--- config.mk ---
export PLATFORM = asap7
export DESIGN_NAME = ws2812_encoder
export DESIGN_NICKNAME = d
export VERILOG_FILES = /design/src/rtl/ws2812_encoder_pkg.sv /design/src/rtl/ws2812_encoder_phase_timer.sv /design/src/rtl/ws2812_encoder.sv
export SDC_FILE = /design/constraint.sdc
export NUM_CORES = 1
export LEC_CHECK = 0
export BUFFER_PORTS_ARGS = -buffer_cell BUFx3_ASAP7_75t_R
export CAP_MARGIN = 15
export CORE_MARGIN = 3
export CORE_UTILIZATION = 35
export CORNER = WC
export DETAILED_ROUTE_END_ITERATION = 6
export SYNTH_ARGS = -nofsm -noshare
export SYNTH_HDL_FRONTEND = slang
export SYNTH_SLANG_ARGS = --single-unit
--- constraint.sdc ---
# times in ps, capacitances in fF
create_clock -name i_clk -period 460 [get_ports i_clk]
set_input_delay 69 -clock i_clk [delete_from_list [all_inputs] [get_ports i_clk]]
set_output_delay 69 -clock i_clk [all_outputs]
set_load 5 [all_outputs]
--- src/rtl/ws2812_encoder_pkg.sv ---
// Timing constants and stream types shared by the WS2812 encoder and the LED-stream decoder.
// All durations are in clk cycles at 100 MHz.
package timing_constants;
  localparam int T0H_CYCLES    = 40;
  localparam int T0L_CYCLES    = 85;
  localparam int T1H_CYCLES    = 80;
  localparam int T1L_CYCLES    = 45;
  localparam int TRESET_CYCLES = 5000;
endpackage

package pipeline_types;
  localparam int PIXEL_BITS = 24;

  typedef struct packed {
    logic [PIXEL_BITS-1:0] data;
    logic                  last;
  } encoder_input_t;

  typedef enum logic [1:0] {
    ST_IDLE,
    ST_HIGH,
    ST_LOW,
    ST_LATCH
  } encoder_state_t;
endpackage

--- src/rtl/ws2812_encoder_phase_timer.sv ---
// Down-counter for one waveform phase. It loads (duration - 1), counts down, and holds done
// high while the count sits at zero.
module phase_timer #(
  parameter int CNT_WIDTH = 13
) (
  input  logic                 i_clk,
  input  logic                 i_reset,
  input  logic                 load,
  input  logic [CNT_WIDTH-1:0] load_value,
  output logic                 done
);
  logic [CNT_WIDTH-1:0] count;

  always_ff @(posedge i_clk) begin
    if (i_reset)
      count <= '0;
    else if (load)
      count <= load_value;
    else if (count != '0)
      count <= count - CNT_WIDTH'(1);
  end

  assign done = (count == '0);
endmodule

--- src/rtl/ws2812_encoder.sv ---
// Serialises GRB pixel words, MSB first, into the WS2812 NRZ line waveform and ends each frame
// with a latch period. Optional WS2812_UNDERFLOW_LATCH_EN latches a starved frame and flags it.
//
// state    | meaning
// ST_IDLE  | line low, waiting for the first pixel of a frame
// ST_HIGH  | high phase of the current bit
// ST_LOW   | low phase of the current bit; the next pixel may be taken on its last cycle
// ST_LATCH | reset/latch low period after a frame
module ws2812_encoder
  import pipeline_types::*;
  import timing_constants::*;
#(
  parameter int BITS_PER_PIXEL = 24,
  parameter int CNT_WIDTH      = 13
) (
  input  logic           i_clk,
  input  logic           i_reset,
  input  encoder_input_t i_pixel,
  input  logic           i_valid,
  output logic           o_ready,
  output logic           o_dout,
  output logic           o_busy,
  output logic           o_latch_done
`ifdef WS2812_UNDERFLOW_LATCH_EN
  ,
  output logic           o_underflow
`endif
);
  localparam int IDX_W = $clog2(BITS_PER_PIXEL);
  localparam logic [IDX_W-1:0]     IDX_TOP   = IDX_W'(BITS_PER_PIXEL - 1);
  localparam logic [CNT_WIDTH-1:0] ONE       = CNT_WIDTH'(1);
  localparam logic [CNT_WIDTH-1:0] T0H_LD    = CNT_WIDTH'(T0H_CYCLES) - ONE;
  localparam logic [CNT_WIDTH-1:0] T0L_LD    = CNT_WIDTH'(T0L_CYCLES) - ONE;
  localparam logic [CNT_WIDTH-1:0] T1H_LD    = CNT_WIDTH'(T1H_CYCLES) - ONE;
  localparam logic [CNT_WIDTH-1:0] T1L_LD    = CNT_WIDTH'(T1L_CYCLES) - ONE;
  localparam logic [CNT_WIDTH-1:0] TRESET_LD = CNT_WIDTH'(TRESET_CYCLES) - ONE;

  encoder_state_t            state, state_n;
  logic [BITS_PER_PIXEL-1:0] shreg;
  logic [IDX_W-1:0]          bit_idx;
  logic                      last_q;
  logic                      transfer;
  logic                      shift;
  logic                      tmr_load;
  logic [CNT_WIDTH-1:0]      tmr_value;
  logic                      tmr_done;
`ifdef WS2812_UNDERFLOW_LATCH_EN
  logic                      uf_set;
  logic                      underflow_q;
`endif

  function automatic logic [CNT_WIDTH-1:0] high_len(input logic b);
    return b ? T1H_LD : T0H_LD;
  endfunction

  function automatic logic [CNT_WIDTH-1:0] low_len(input logic b);
    return b ? T1L_LD : T0L_LD;
  endfunction

  phase_timer #(.CNT_WIDTH(CNT_WIDTH)) u_timer (
    .i_clk      (i_clk),
    .i_reset    (i_reset),
    .load       (tmr_load),
    .load_value (tmr_value),
    .done       (tmr_done)
  );

  // The next pixel is only taken on the very last LOW cycle of bit 0, so pixels abut seamlessly.
  assign o_ready  = (state == ST_IDLE) ||
                    (state == ST_LOW && tmr_done && bit_idx == '0 && !last_q);
  assign transfer = i_valid && o_ready;
  assign o_busy   = (state != ST_IDLE);

  always_comb begin
    state_n   = state;
    shift     = 1'b0;
    tmr_load  = 1'b0;
    tmr_value = '0;
`ifdef WS2812_UNDERFLOW_LATCH_EN
    uf_set    = 1'b0;
`endif
    unique case (state)
      ST_IDLE: begin
        if (transfer) begin
          state_n   = ST_HIGH;
          tmr_load  = 1'b1;
          tmr_value = high_len(i_pixel.data[BITS_PER_PIXEL-1]);
        end
      end
      ST_HIGH: begin
        if (tmr_done) begin
          state_n   = ST_LOW;
          tmr_load  = 1'b1;
          tmr_value = low_len(shreg[BITS_PER_PIXEL-1]);
        end
      end
      ST_LOW: begin
        if (tmr_done) begin
          tmr_load = 1'b1;
          if (bit_idx != '0) begin
            state_n   = ST_HIGH;
            shift     = 1'b1;
            tmr_value = high_len(shreg[BITS_PER_PIXEL-2]);
          end else if (last_q) begin
            state_n   = ST_LATCH;
            tmr_value = TRESET_LD;
          end else if (transfer) begin
            state_n   = ST_HIGH;
            tmr_value = high_len(i_pixel.data[BITS_PER_PIXEL-1]);
          end else begin
`ifdef WS2812_UNDERFLOW_LATCH_EN
            state_n   = ST_LATCH;
            tmr_value = TRESET_LD;
            uf_set    = 1'b1;
`else
            state_n   = ST_IDLE;
            tmr_load  = 1'b0;
`endif
          end
        end
      end
      ST_LATCH: begin
        if (tmr_done)
          state_n = ST_IDLE;
      end
      default: state_n = ST_IDLE;
    endcase
  end

  always_ff @(posedge i_clk) begin
    if (i_reset) begin
      state        <= ST_IDLE;
      shreg        <= '0;
      bit_idx      <= '0;
      last_q       <= 1'b0;
      o_dout       <= 1'b0;
      o_latch_done <= 1'b0;
    end else begin
      state        <= state_n;
      o_dout       <= (state_n == ST_HIGH);
      o_latch_done <= (state == ST_LATCH) && tmr_done;
      if (transfer) begin
        shreg   <= i_pixel.data[BITS_PER_PIXEL-1:0];
        last_q  <= i_pixel.last;
        bit_idx <= IDX_TOP;
      end else if (shift) begin
        shreg   <= {shreg[BITS_PER_PIXEL-2:0], 1'b0};
        bit_idx <= bit_idx - IDX_W'(1);
      end
    end
  end

`ifdef WS2812_UNDERFLOW_LATCH_EN
  always_ff @(posedge i_clk) begin
    if (i_reset)
      underflow_q <= 1'b0;
    else if (uf_set)
      underflow_q <= 1'b1;
  end

  assign o_underflow = underflow_q;
`endif
endmodule

# Word-level counts from Yosys, hierarchy flattened

Index checks and enable logic that the tools add are counted.

Equality and inequality tests: 4
Muxes and demuxes: 32
Reductions and logical operators: 16
Add/sub/neg operators: 2

Operators with widths:

| cell                                                | count |
|---|---|
| two-way mux 13 bit                                  | 5 |
| two-way mux 24 bit                                  | 2 |
| case mux 13 bit (3 select lines)                    | 1 |
| two-way mux 7 bit                                   | 5 |
| zero test 13 bit                                    | 1 |
| nonzero test 13 bit                                 | 1 |
| subtractor 13 x 1 -> 13 bit (second input constant) | 1 |
| two-way mux 2 bit                                   | 6 |
| two-way mux 5 bit                                   | 2 |
| two-way mux 1 bit                                   | 9 |
| case mux 2 bit (4 select lines)                     | 1 |
| nonzero test 2 bit                                  | 3 |
| logical AND 1 bit                                   | 5 |
| zero test 5 bit                                     | 1 |
| nonzero test 5 bit                                  | 1 |
| subtractor 5 x 1 -> 5 bit (second input constant)   | 1 |
| == test 2 x 1 -> 1 bit (second input constant)      | 2 |
| == test 2 bit (second input constant)               | 2 |
| case mux 1 bit (3 select lines)                     | 1 |
| zero test 2 bit                                     | 1 |
| OR reduction 2 bit                                  | 1 |
| zero test 1 bit                                     | 1 |
| logical OR 1 bit                                    | 1 |

Input port bits: 28
Flip-flop bits (word level): 47
Output and inout bits: 4
Word-level logic and storage cells: 62

# Logic depth before layout (Yosys ltp)

Gate-level depths: netlist of run 1.

Depth after elaboration: 12
Depth in mapped cells: 9
Depth with buffers taken out: 6

# Cells and area by module

Synthesis of run 1 repeated with hierarchy kept, for this count alone.

Cell total of the unflattened synthesis: 339
Area, all modules: 43.478 um^2

By module, submodules not included:

| module         | cells an instance | seq. area each (um^2) | times used | area an instance (um^2) |
|---|---|---|---|---|
| ws2812_encoder | 252               | 9.914                 | 1          | 31.201 |
| phase_timer    | 87                | 3.791                 | 1          | 12.276 |

# Least setup slack after synthesis of run 1

Ideal clock, no wire load.

Path type: flip-flop to flip-flop
Start: register u_timer.count[3]
End: register u_timer.count[3]
Arrival: 438.7 ps
Stages on the path, launching flop included: 9
Library setup time: 27.3 ps
Slack: -6.0 ps
Clock period less this slack: 466.0 ps
Data required time: 432.7 ps
Buffers on the path: 2
Cell sequence: DFFHQNx1 AND5x2 AND3x1 AND2x2 OA22x2 BUFx6f OA21x2 OA211x2 BUFx3

Longest elaborated chain between the ends: 12
Elaborated cells on any way between the ends: 23
Those cells by class: 1 x add/sub; 14 x mux; 8 x reduce/logical

RTL lines:

| what                                                                                | RTL line                                    | RTL |
|---|---|---|
| start, declared                                                                     | ws2812_encoder_phase_timer.sv:12            | `logic [CNT_WIDTH-1:0] count;` |
| start signal, assigned                                                              | ws2812_encoder_phase_timer.sv:18            | `count <= load_value;` |
| start signal, assigned                                                              | ws2812_encoder_phase_timer.sv:20            | `count <= count - CNT_WIDTH'(1);` |
| zero test 13 bit                                                                    | ws2812_encoder_phase_timer.sv:23            | `assign done = (count == '0);` |
| logical AND 1 bit (3 in series)                                                     | ws2812_encoder.sv:70                        | `(state == ST_LOW && tmr_done && bit_idx == '0 && !last_q);` |
| logical OR 1 bit                                                                    | ws2812_encoder.sv:69                        | `assign o_ready = (state == ST_IDLE) \|\|` |
| logical AND 1 bit                                                                   | ws2812_encoder.sv:71                        | `assign transfer = i_valid && o_ready;` |
| two-way mux 7 bit or two-way mux 1 bit (tied branches)                              | ws2812_encoder.sv:84, ws2812_encoder.sv:107 |  |
| two-way mux 13 bit or two-way mux 1 bit (tied branches)                             | ws2812_encoder.sv:104                       | `end else if (last_q) begin` |
| two-way mux 13 bit or two-way mux 1 bit (tied branches)                             | ws2812_encoder.sv:100                       | `if (bit_idx != '0) begin` |
| two-way mux 13 bit or two-way mux 1 bit (tied branches)                             | ws2812_encoder.sv:98                        | `if (tmr_done) begin` |
| case mux 13 bit (3 select lines) or case mux 1 bit (3 select lines) (tied branches) | ws2812_encoder.sv:82                        | `unique case (state)` |
| two-way mux 13 bit or nonzero test 2 bit (tied branches)                            | --                                          |  |

Parallel ways exist; a longest one is shown, timed or not. The select of a mux whose other input is x is not followed.
A chain may end at the register's enable or synchronous reset.

# Final worst setup path of run 1

Start: register u_timer.count[4]
End: register shreg[8]

Longest elaborated chain between the ends: 7
Elaborated cells on any way between the ends: 10
Those cells by class: 3 x mux; 7 x reduce/logical

RTL lines:

| what                                                     | RTL line                         | RTL |
|---|---|---|
| zero test 13 bit *                                       | ws2812_encoder_phase_timer.sv:23 |  |
| logical AND 1 bit (3 in series)                          | ws2812_encoder.sv:70             |  |
| logical OR 1 bit                                         | ws2812_encoder.sv:69             |  |
| logical AND 1 bit                                        | ws2812_encoder.sv:71             |  |
| two-way mux 24 bit or nonzero test 2 bit (tied branches) | --                               |  |
| end signal, assigned                                     | ws2812_encoder.sv:143            | `shreg <= i_pixel.data[BITS_PER_PIXEL-1:0];` |
| end signal, assigned                                     | ws2812_encoder.sv:147            | `shreg <= {shreg[BITS_PER_PIXEL-2:0], 1'b0};` |
| end, declared                                            | ws2812_encoder.sv:39             | `logic [BITS_PER_PIXEL-1:0] shreg;` |

Every way passes the cells marked *; elsewhere a longest branch is shown, timed or not.

==> summary.md, run 1 <==
| Metric | Value |
|---|---|
| Status | complete, no violations |
| Max-cap violation count | 0 |
| Total die area | roughly 270 um2 |
| Ys Warns | 1 |
| Worst-path fanout max | 23 |
| Fmax | between 2 and 2.5 GHz |
| Vias per cell | between 6 and 7 |
| Seq/Total Area, Yosys | 0.3683 |
| Synth unique cells | 32 |
| Avg Cell Area, Syn | between 0.1 and 0.15 um2 |
| Top Layer Used | M5 |
| Final setup viols | 0 |
| Clock power share | 0.175 |
| Top cells by area, synth | DFFHQNx1, NAND2x1, AO32x1, BUFx3, XNOR2x2 |
| Switch Pwr | roughly 0.00011 W |
| Synth Instances | between 200 and 300 |
| FF/Latch Area | 13.71 um2 |
| First-pass GRT wire length | 1.161 mm |
| Max VDD drop | between 2 and 3 mV |
| Grt ovf | 0 |
| RePlAce Congestion | approximately 0.53 |
| DIE WIDTH | between 15 and 20 um |
| Total M3 wirelength after detailed routing | about 330 um |
| Proportion of layout cells with a drive suffix above 1 | 0.4634 |
| Area of the multi-input gates | roughly 20 um2 |
| Area growth from synthesis to layout | 17.67% |
| HP Class | in -> reg |
| Data required time of the critical path | between 500 and 600 ps |
| Worst reg2reg setup slack | 5 ps |
| Post-synth top area cell | DFFHQNx1 |
| Seq pwr share | 0.398 |
| Clock Latency Late Sink | roughly 88 ps |
| # rows | 37 |
| Worst setup EP type | flop |
| Antenna Nets Post-Route | 0 |
| Max Clock Skew | slightly below 10 ps |
| Sw frac | 0.3200 |
| CTS tree | built |
| Post-DP HPWL | 531.3 um |
| Drc violations | 0 |
| Max_slew headroom | 0.4741 |
| TritonCTS Buffers | 5 |
| Number of synthesized register bits | 47 |
| Core area | roughly 100 um2 |
| Clock transition at path regs | 70 ps |
| WP data arrival | around 520 ps |
| Final hold viol count | 0 |
| RSZ-0062 raised after global routing | yes |
| M2 wire length | around 280 um |
| Vias in the first global route | about 2400 |
| Wire per inst | 1.811 um |
| Most numerous cell in the Yosys netlist | NAND2x1 |
| Bufs on Longest Clock Path | 2 |
| Vias | roughly 2600 |
| Minimum clock period | ~450 ps |
| Initial DRC count | 57 |
| Initial core utilization | 0.3630 |
| Synth top area share | 0.3683 |
| Worst-margin pin slew | approximately 170 ps |
| Die extent in y | between 15 and 20 um |
| Pint | 0.0002314 W |
| H-Tree Depth | 2 |
| Synth top cells by count | NAND2x1, DFFHQNx1, BUFx3, AO32x1, INVx1 |
| Layout Nets | ~360 |
| CTS Sinks | 47 |
| Static leakage | 522.1 nW |
| Pins over their slew limit | 0 |
| Pwr per Cell Area | 7790 nW/um2 |
| Clock Tree Root | BUFx2 |
| Post-Syn Area | between 30 and 40 um2 |
| Ant. Diodes | 0 |
| PnR Total Power | between 0.0003 and 0.0004 W |
| Tcrit/Tclk final | 0.9888 |
| Ys flop type | DFFHQNx1 |
| Async set-reset flop share out of synthesis | 0 |
| WL final | around 730 um |
| Port Buf Inserts | 31 |
| Syn_nets | slightly above 300 |
| M4 WL | around 90 um |
| Post-DP Area | 40.11 um2 |
| Drt first pass iters | 4 |
| Worst setup SP type | flop |
| I/O pin cnt | 32 |
| Total track usage | 0.03334 |
| Fillcell total | 486 |
| Setup Crit Path Kind | reg -> reg |
| Logic gate share of total power | 0.428 |
| Post-route cell area | between 40 and 50 um2 |
| Largest net degree at the start of global routing | 24 |
==> repair_timing <==
action	in CTS	in global routing
endpoints found under the setup margin	7	31
setup buffers	5	1
hold buffers	23	1
resized for setup	4	7
pin swaps	3	5
endpoints found under the hold margin	24	1
==> state kept, by name (all words and copies together), names as in the netlist <==
register / cells
shreg: 24
o_dout: 1
state: 2
o_latch_done: 1
bit_idx: 5
u_timer.count: 13
last_q: 1
==> through the flow <==
stage / worst slack (ps) / util / TNS, ps / hold slack [ps] / cells
2_1_floorplan: -6.008 / - / -10.80 / 83.32 / 279
3_3_place_gp: 14.69 / 0.3913 / 0 / 100.5 / 364
3_5_place_dp: 8.747 / 0.3913 / 0 / 99.95 / 364
4_1_cts: -5.521 / 0.4213 / -8.334 / 3.251 / 400
5_1_grt: -5.815 / 0.4272 / -60.00 / 9.991 / 402
6_report: 5.135 / 0.4272 / 0 / 19.24 / 402
==> critical path: stages (launching register included) <==
cell      delay [ps]
DFFHQNx1          98
AND5x2            56
AND3x4            45
AO32x2            60
BUFx2             46
NAND2x2           25
AND2x6            53
AO32x1            46
==> layout by cell type, fill, tap and decap left out, types with 2 or more instances in the layout <==
| cell | n |
|---|---|
| XOR2x2 | 4 |
| OA21x2 | 12 |
| INVx3 | 2 |
| BUFx2 | 51 |
| DFFHQNx1 | 47 |
| BUFx3 | 31 |
| AO32x1 | 23 |
| AND4x1 | 6 |
| AND3x4 | 2 |
| INVx1 | 13 |
| OR4x1 | 5 |
| AOI21x1 | 2 |
| OR3x1 | 2 |
| AO21x1 | 8 |
| NAND2x2 | 5 |
| BUFx6f | 3 |
| NAND2x1 | 50 |
| AND4x2 | 2 |
| OA211x2 | 7 |
| AND3x1 | 10 |
| NOR2x1 | 7 |
| AND5x2 | 4 |
| AND2x2 | 11 |
| OR2x2 | 3 |
| XNOR2x2 | 9 |
==> metal layers <==
layer	up-vias	track usage
M3	132	0.06161
M6	0	0
M2	1380	0.06674
M7	-	0
M1	1054	-
M4	21	0.02206
M5	0	0.01330
==> worst paths after layout <==
kind / from / end / cells past startpoint
min reg2reg: shreg[0] / shreg[0] / 2
min: i_pixel[0] / last_q / 2
max: u_timer.count[4] / shreg[8] / 7
max reg2reg: u_timer.count[4] / shreg[8] / 7
==> power by group through the flow <==
stage                     Sequential (W)  Combinational [W]  Clock [W]
after detailed placement        0.000140           0.000133          0
after global routing            0.000137           0.000153  0.0000636
after global placement          0.000139           0.000133          0
final                           0.000136           0.000146  0.0000597
after CTS                       0.000135           0.000142  0.0000614
after floorplan                 0.000142           0.000119          0
==> logic make-up (layout without fill, tap and decap cells) <==
| group | count (synthesis) | in the layout | share of synthesized area |
|---|---|---|---|
| buffers and inverters | 52 | 101 | 0.1093 |
| AND/OR/NAND/NOR | 108 | 108 | 0.2861 |
| AO/OA/AOI/OAI | 59 | 59 | 0.1803 |
| XOR/XNOR | 13 | 13 | 0.05603 |
| flip-flops | 47 | 47 | 0.3683 |
==> layout make-up <==
type	instances	area share
multi-input cells	180	0.4545
flip-flops and latches	47	0.3130
repair buffers	80	0.1485
well taps	74	0.04928
clock buffers	6	0.01832
inverters	13	0.01299
clock inverters	2	0.003330
Power figures use the tool's default switching activity.
==> inputs of run 2 (changes only) <==
CORE_UTILIZATION = 32   (was 35)
==> summary.md, run 2 (same netlist as run 1, synthesis figures left out) <==
| Metric | Value |
|---|---|
| Static leakage | 493.1 nW |
| Initial core utilization | 0.3288 |
| M4 WL | about 95 um |
| Grt ovf | 0 |
| First-pass GRT wire length | around 1.1 mm |
| TritonCTS Buffers | 5 |
| Critical R2R Capture | u_timer.count[4] |
| I/O pin cnt | 32 |
| Number of flip-flops in the largest register | 24 |
| Area of the multi-input gates | 19.48 um2 |
| Worst-path fanout max | 8 |
| Hold Crit Start | i_pixel[18] |
| Final hold viol count | 0 |
| Initial DRC count | 26 |
| Pwr per Cell Area | approximately 7900 nW/um2 |
| DIE WIDTH | approximately 17 um |
| Fmax | between 2 and 2.5 GHz |
| Minimum clock period | ~450 ps |
| Max VDD drop | about 2.4 mV |
| FF/Latch Area | between 10 and 15 um2 |
| Most common cell after layout, fill and taps aside | NAND2x1 |
| Biggest register | shreg |
| Tcrit/Tclk final | 0.9787 |
| Fin Setup TNS | 0 ps |
| Worst setup SP type | flop |
| R2r startpoint | u_timer.count[8] |
| Worst setup EP type | flop |
| HP Class | in -> reg |
| Worst Reg2Reg Path Length in Cells | 7 |
| Total track usage | 0.03056 |
| Data required time of the critical path | 540 ps |
| M2 wire length | 287 um |
| Clock Tree Root | BUFx4 |
| Core area | between 100 and 150 um2 |
| Vias | roughly 2500 |
| RePlAce Congestion | ~0.51 |
| Max_slew headroom | 0.4807 |
| Final worst slack | between 9 and 10 ps |
| Hold worst-path end | shreg[17] |
| CTS Sinks | 47 |
| WL final | 719 um |
| Antenna Nets Post-Route | 0 |
| Proportion of layout cells with a drive suffix above 1 | 0.4150 |
| Die extent in y | roughly 17 um |
| PnR Total Power | 0.0003287 W |
| # rows | 39 |
| WP data arrival | approximately 530 ps |
| H-Tree Depth | 2 |
| Max Clock Skew | between 6 and 7 ps |
| Bufs on Longest Clock Path | 2 |
| Vias in the first global route | 2398 |
| CTS tree | built |
| Vias per cell | approximately 6.4 |
| Wire per inst | approximately 1.9 um |
| Final setup viols | 0 |
| Worst reg2reg setup slack | just under 10 ps |
| Top Registers | shreg (24), u_timer.count (13), bit_idx (5) |
| Drt first pass iters | 4 |
| Clock transition at path regs | between 40 and 50 ps |
| Ant. Diodes | 0 |
| Drc violations | 0 |
| Port Buf Inserts | 31 |
| Area growth from synthesis to layout | 12.23% |
| Post-DP HPWL | about 550 um |
| Total M3 wirelength after detailed routing | between 300 and 400 um |
| Layout Nets | ~330 |
| Hold Crit Depth | 2 |
| Most frequent cells in the layout | NAND2x1, DFFHQNx1, BUFx3 |
| Worst slack at placement | roughly 10 ps |
| Pins over their slew limit | 0 |
| Largest net degree at the start of global routing | 24 |
| Total die area | about 280 um2 |
| Max-cap violation count | 0 |
| Top Layer Used | M5 |
| Status | complete, no violations |
| Clock Latency Late Sink | about 84 ps |
| Fillcell total | 548 |
| Worst-margin pin slew | about 170 ps |
| Setup Crit Path Kind | reg -> reg |
==> run 2: cell count changes in the layout (fill, tap and decap cells not counted) <==
cell	previous run	this run
BUFx4	0	5
AND5x2	4	3
AND3x4	2	1
AND2x6	1	0
INVx5	0	2
BUFx2	51	24
AND2x4	0	1
INVx3	2	0
BUFx5	0	1
AND3x2	0	1
NAND2x2	5	3
BUFx24	1	0
NAND2x1	50	52
AND5x1	0	1
==> run 2: how the worst max path moves through the flow <==
stage                           start                to  slack, ps  cells past startpoint
floorplan            u_timer.count[3]  u_timer.count[3]         -6                      8
global placement    u_timer.count[11]         shreg[23]         14                      5
detailed placement  u_timer.count[11]         shreg[12]         10                      7
CTS                  u_timer.count[8]           o_ready          6                      4
global route               bit_idx[2]  u_timer.count[9]         -2                      7
finish               u_timer.count[8]  u_timer.count[4]         10                      7
==> run 2: layout make-up <==
type                       instances  share of cell area
clock buffer                       6             0.01397
clock inverter                     2            0.004888
tap                               78             0.05447
multi-input combinational        180              0.4665
timing repair buffer              58              0.1184
inverter                          13             0.01362
sequential                        47              0.3282
==> run 2: power breakdown <==
group,internal (W),switching [W],leakage [nW]
Clock,0.0000194,0.0000323,12.7
Sequential,0.000122,0.0000124,128
Combinational,0.0000798,0.0000624,352
Total,0.000221,0.000107,493
==> run 2: worst max-delay path, stage by stage, from the launching register on <==
cell and delay [ps]:
DFFHQNx1 92, AND5x2 68, BUFx2 39, AND5x2 64, BUFx2 49, NAND2x1 19, OA21x2 52, OA211x2 62
==> run 2: metal layers <==
| metal | vias to the layer above | track usage |
|---|---|---|
| M2 | 1312 | 0.06192 |
| M4 | 21 | 0.02443 |
| M6 | 0 | 0 |
| M3 | 114 | 0.05423 |
| M5 | 0 | 0.01023 |
| M1 | 1010 | - |
| M7 | - | 0 |
==> run 2: per-stage QoR <==
step	utilization	instances	area (um2)	hold slack, ps
6_report	0.3690	384	41.76	6.257
5_1_grt	0.3690	384	41.76	2.206
2_1_floorplan	-	279	37.35	83.32
4_1_cts	0.3671	382	41.54	5.452
3_3_place_gp	0.3565	369	40.34	100.4
3_5_place_dp	0.3565	369	40.34	101.2
==> run 2: what timing repair did <==
| item | in CTS | in global routing |
|---|---|---|
| setup endpoints to repair | 1 | 4 |
| resized for setup | 2 | 3 |
| setup buffers | 5 | 2 |
| hold buffers | 0 | 0 |
| pin swaps | 3 | 2 |
==> inputs of run 3 (changes only) <==
PLACE_DENSITY = 0.53   (was not set)
==> summary.md, run 3 (same netlist as run 1, synthesis figures left out) <==
| Metric | Value |
|---|---|
| CTS Sinks | 47 |
| Critical Path Max Stage Delay | 95 ps |
| Clock transition at path regs | between 40 and 50 ps |
| Antenna Nets Post-Route | 0 |
| Die extent in y | between 15 and 20 um |
| Max-cap violation count | 0 |
| Initial core utilization | 0.3288 |
| Data required time of the critical path | around 390 ps |
| Setup Crit Path Kind | reg -> out |
| # rows | 39 |
| Seq pwr share | 0.402 |
| Clock Tree Root | BUFx4 |
| Area growth from synthesis to layout | 15.87% |
| Wire per inst | a little under 2 um |
| Final hold viol count | 0 |
| Post-route cell area | ~43 um2 |
| Sw frac | 0.3317 |
| RePlAce Congestion | 0.5359 |
| Vias in the first global route | roughly 2400 |
| Critical-path cell list | AND5x2, AND3x2, AO32x2, BUFx6f |
| Bufs on Longest Clock Path | 2 |
| Final worst slack | around 7.2 ps |
| Pins over their slew limit | 0 |
| Worst-path fanout max | 4 |
| R2r startpoint | u_timer.count[0] |
| Tcrit/Tclk final | 0.9844 |
| Fillcell total | 548 |
| DIE WIDTH | around 17 um |
| Drc violations | 0 |
| Worst setup EP type | output pin |
| Max_slew headroom | 0.4695 |
| Biggest register | shreg |
| Vias | 2552 |
| Pint | 0.0002237 W |
| Logic gate share of total power | 0.439 |
| Layout Nets | 349 |
| Total track usage | 0.03183 |
| Total die area | 281.7 um2 |
| WL final | between 700 and 800 um |
| Switch Pwr | ~0.00011 W |
| Worst slack at placement | just over 2 ps |
| Pwr per Cell Area | around 7800 nW/um2 |
| HP Class | in -> reg |
| Max VDD drop | just under 3 mV |
| Most frequent cells in the layout | NAND2x1, DFFHQNx1, BUFx2 |
| Number of flip-flops in the largest register | 24 |
| CP max-delay cell | DFFHQNx1 |
| Grt ovf | 0 |
| Clock power share | 0.159 |
| PnR Total Power | about 0.00034 W |
| Post-DP Area | just over 40 um2 |
| Hold Crit Start | i_pixel[2] |
| I/O pin cnt | 32 |
| Proportion of layout cells with a drive suffix above 1 | 0.4441 |
| Port Buf Inserts | 31 |
| Top Registers | shreg (24), u_timer.count (13), bit_idx (5) |
| H-Tree Depth | 2 |
| Largest net degree at the start of global routing | 24 |
| First-pass GRT wire length | around 1.2 mm |
| TritonCTS Buffers | 5 |
| Static leakage | between 500 and 600 nW |
| Core area | around 110 um2 |
| Vias per cell | 6.380 |
| Worst-margin pin slew | 169.8 ps |
| Fmax | approximately 2.2 GHz |
| Minimum clock period | 452.8 ps |
| RSZ-0062 raised after global routing | yes |
| Max Clock Skew | 6.104 ps |
| Post-DP HPWL | approximately 550 um |
| Worst setup path startpoint | u_timer.count[0] |
| Drt first pass iters | 4 |
| Initial DRC count | 79 |
| Most common cell after layout, fill and taps aside | NAND2x1 |
| Clock Latency Late Sink | roughly 87 ps |
| Worst setup SP type | flop |
| Final setup viols | 0 |
| CTS tree | built |
| WP data arrival | 384 ps |
| Status | complete, no violations |
| Ant. Diodes | 0 |
-- run 3: cell count changes in the layout (fill, tap and decap cells not counted), sizes merged --
cell	delta
BUF	+13
AND2	+1
AND3	+1
INV	+1
-- run 3: path summary, 6_finish.rpt --
path	endpoint	slack, ps	cells after the start
max reg2reg	u_timer.count[3]	12	7
max	o_ready	7	4
min	shreg[1]	4	2
min reg2reg	shreg[0]	100	2
-- run 3: layout make-up --
cell class                 count  area [um2]  share of cell area
clock buffer                   5      0.5103             0.01184
clock inverter                 3      0.2916            0.006764
inverter                      13      0.5686             0.01319
multi-input combinational    182       19.86              0.4606
sequential                    47       13.71              0.3179
tap                           78       2.274             0.05276
timing repair buffer          72       5.905              0.1370
-- run 3: routing by layer --
layer | track usage | vias up | wire (um)
M7 | 0 | - | 0
M6 | 0 | 0 | 0
M5 | 0.01037 | 0 | 31
M4 | 0.02291 | 20 | 89
M3 | 0.05549 | 101 | 344
M2 | 0.06810 | 1386 | 310
M1 | - | 1045 | -
-- run 3: power by group through the flow --
stage,Sequential (W),Clock [W],Combinational (W)
after global placement,0.000140,0,0.000136
after global routing,0.000136,0.0000577,0.000155
after detailed placement,0.000139,0,0.000136
after CTS,0.000135,0.0000554,0.000142
final,0.000135,0.0000533,0.000147
after floorplan,0.000142,0,0.000119
-- run 3: what timing repair did --
item                                    CTS  global route
gates cloned                              0             2
endpoints found under the setup margin    5            26
setup buffers                             4             2
endpoints found under the hold margin     0            11
pin swaps                                 2             2
gates resized for setup                   4             3
hold buffers                              0            11
-- run 3: critical path, delay by kind of cell, from the launching register on --
kind	cells	cell delay (ps)
and+or+nand+nor	2	117
DFF	1	95
AOI/OAI and AO/OA	1	52
buffers and inverters	1	34
-- run 3: per-stage QoR --
stage / cells / hold slack (ps) / TNS [ps] / util
after CTS: 385 / 1.121 / 0 / 0.3692
after detailed placement: 373 / 100.2 / 0 / 0.3587
final: 400 / 3.743 / 0 / 0.3810
after global routing: 400 / 0.2075 / -4.287 / 0.3810
after floorplan: 279 / 83.32 / -10.80 / -
after global placement: 373 / 100.1 / 0 / 0.3587
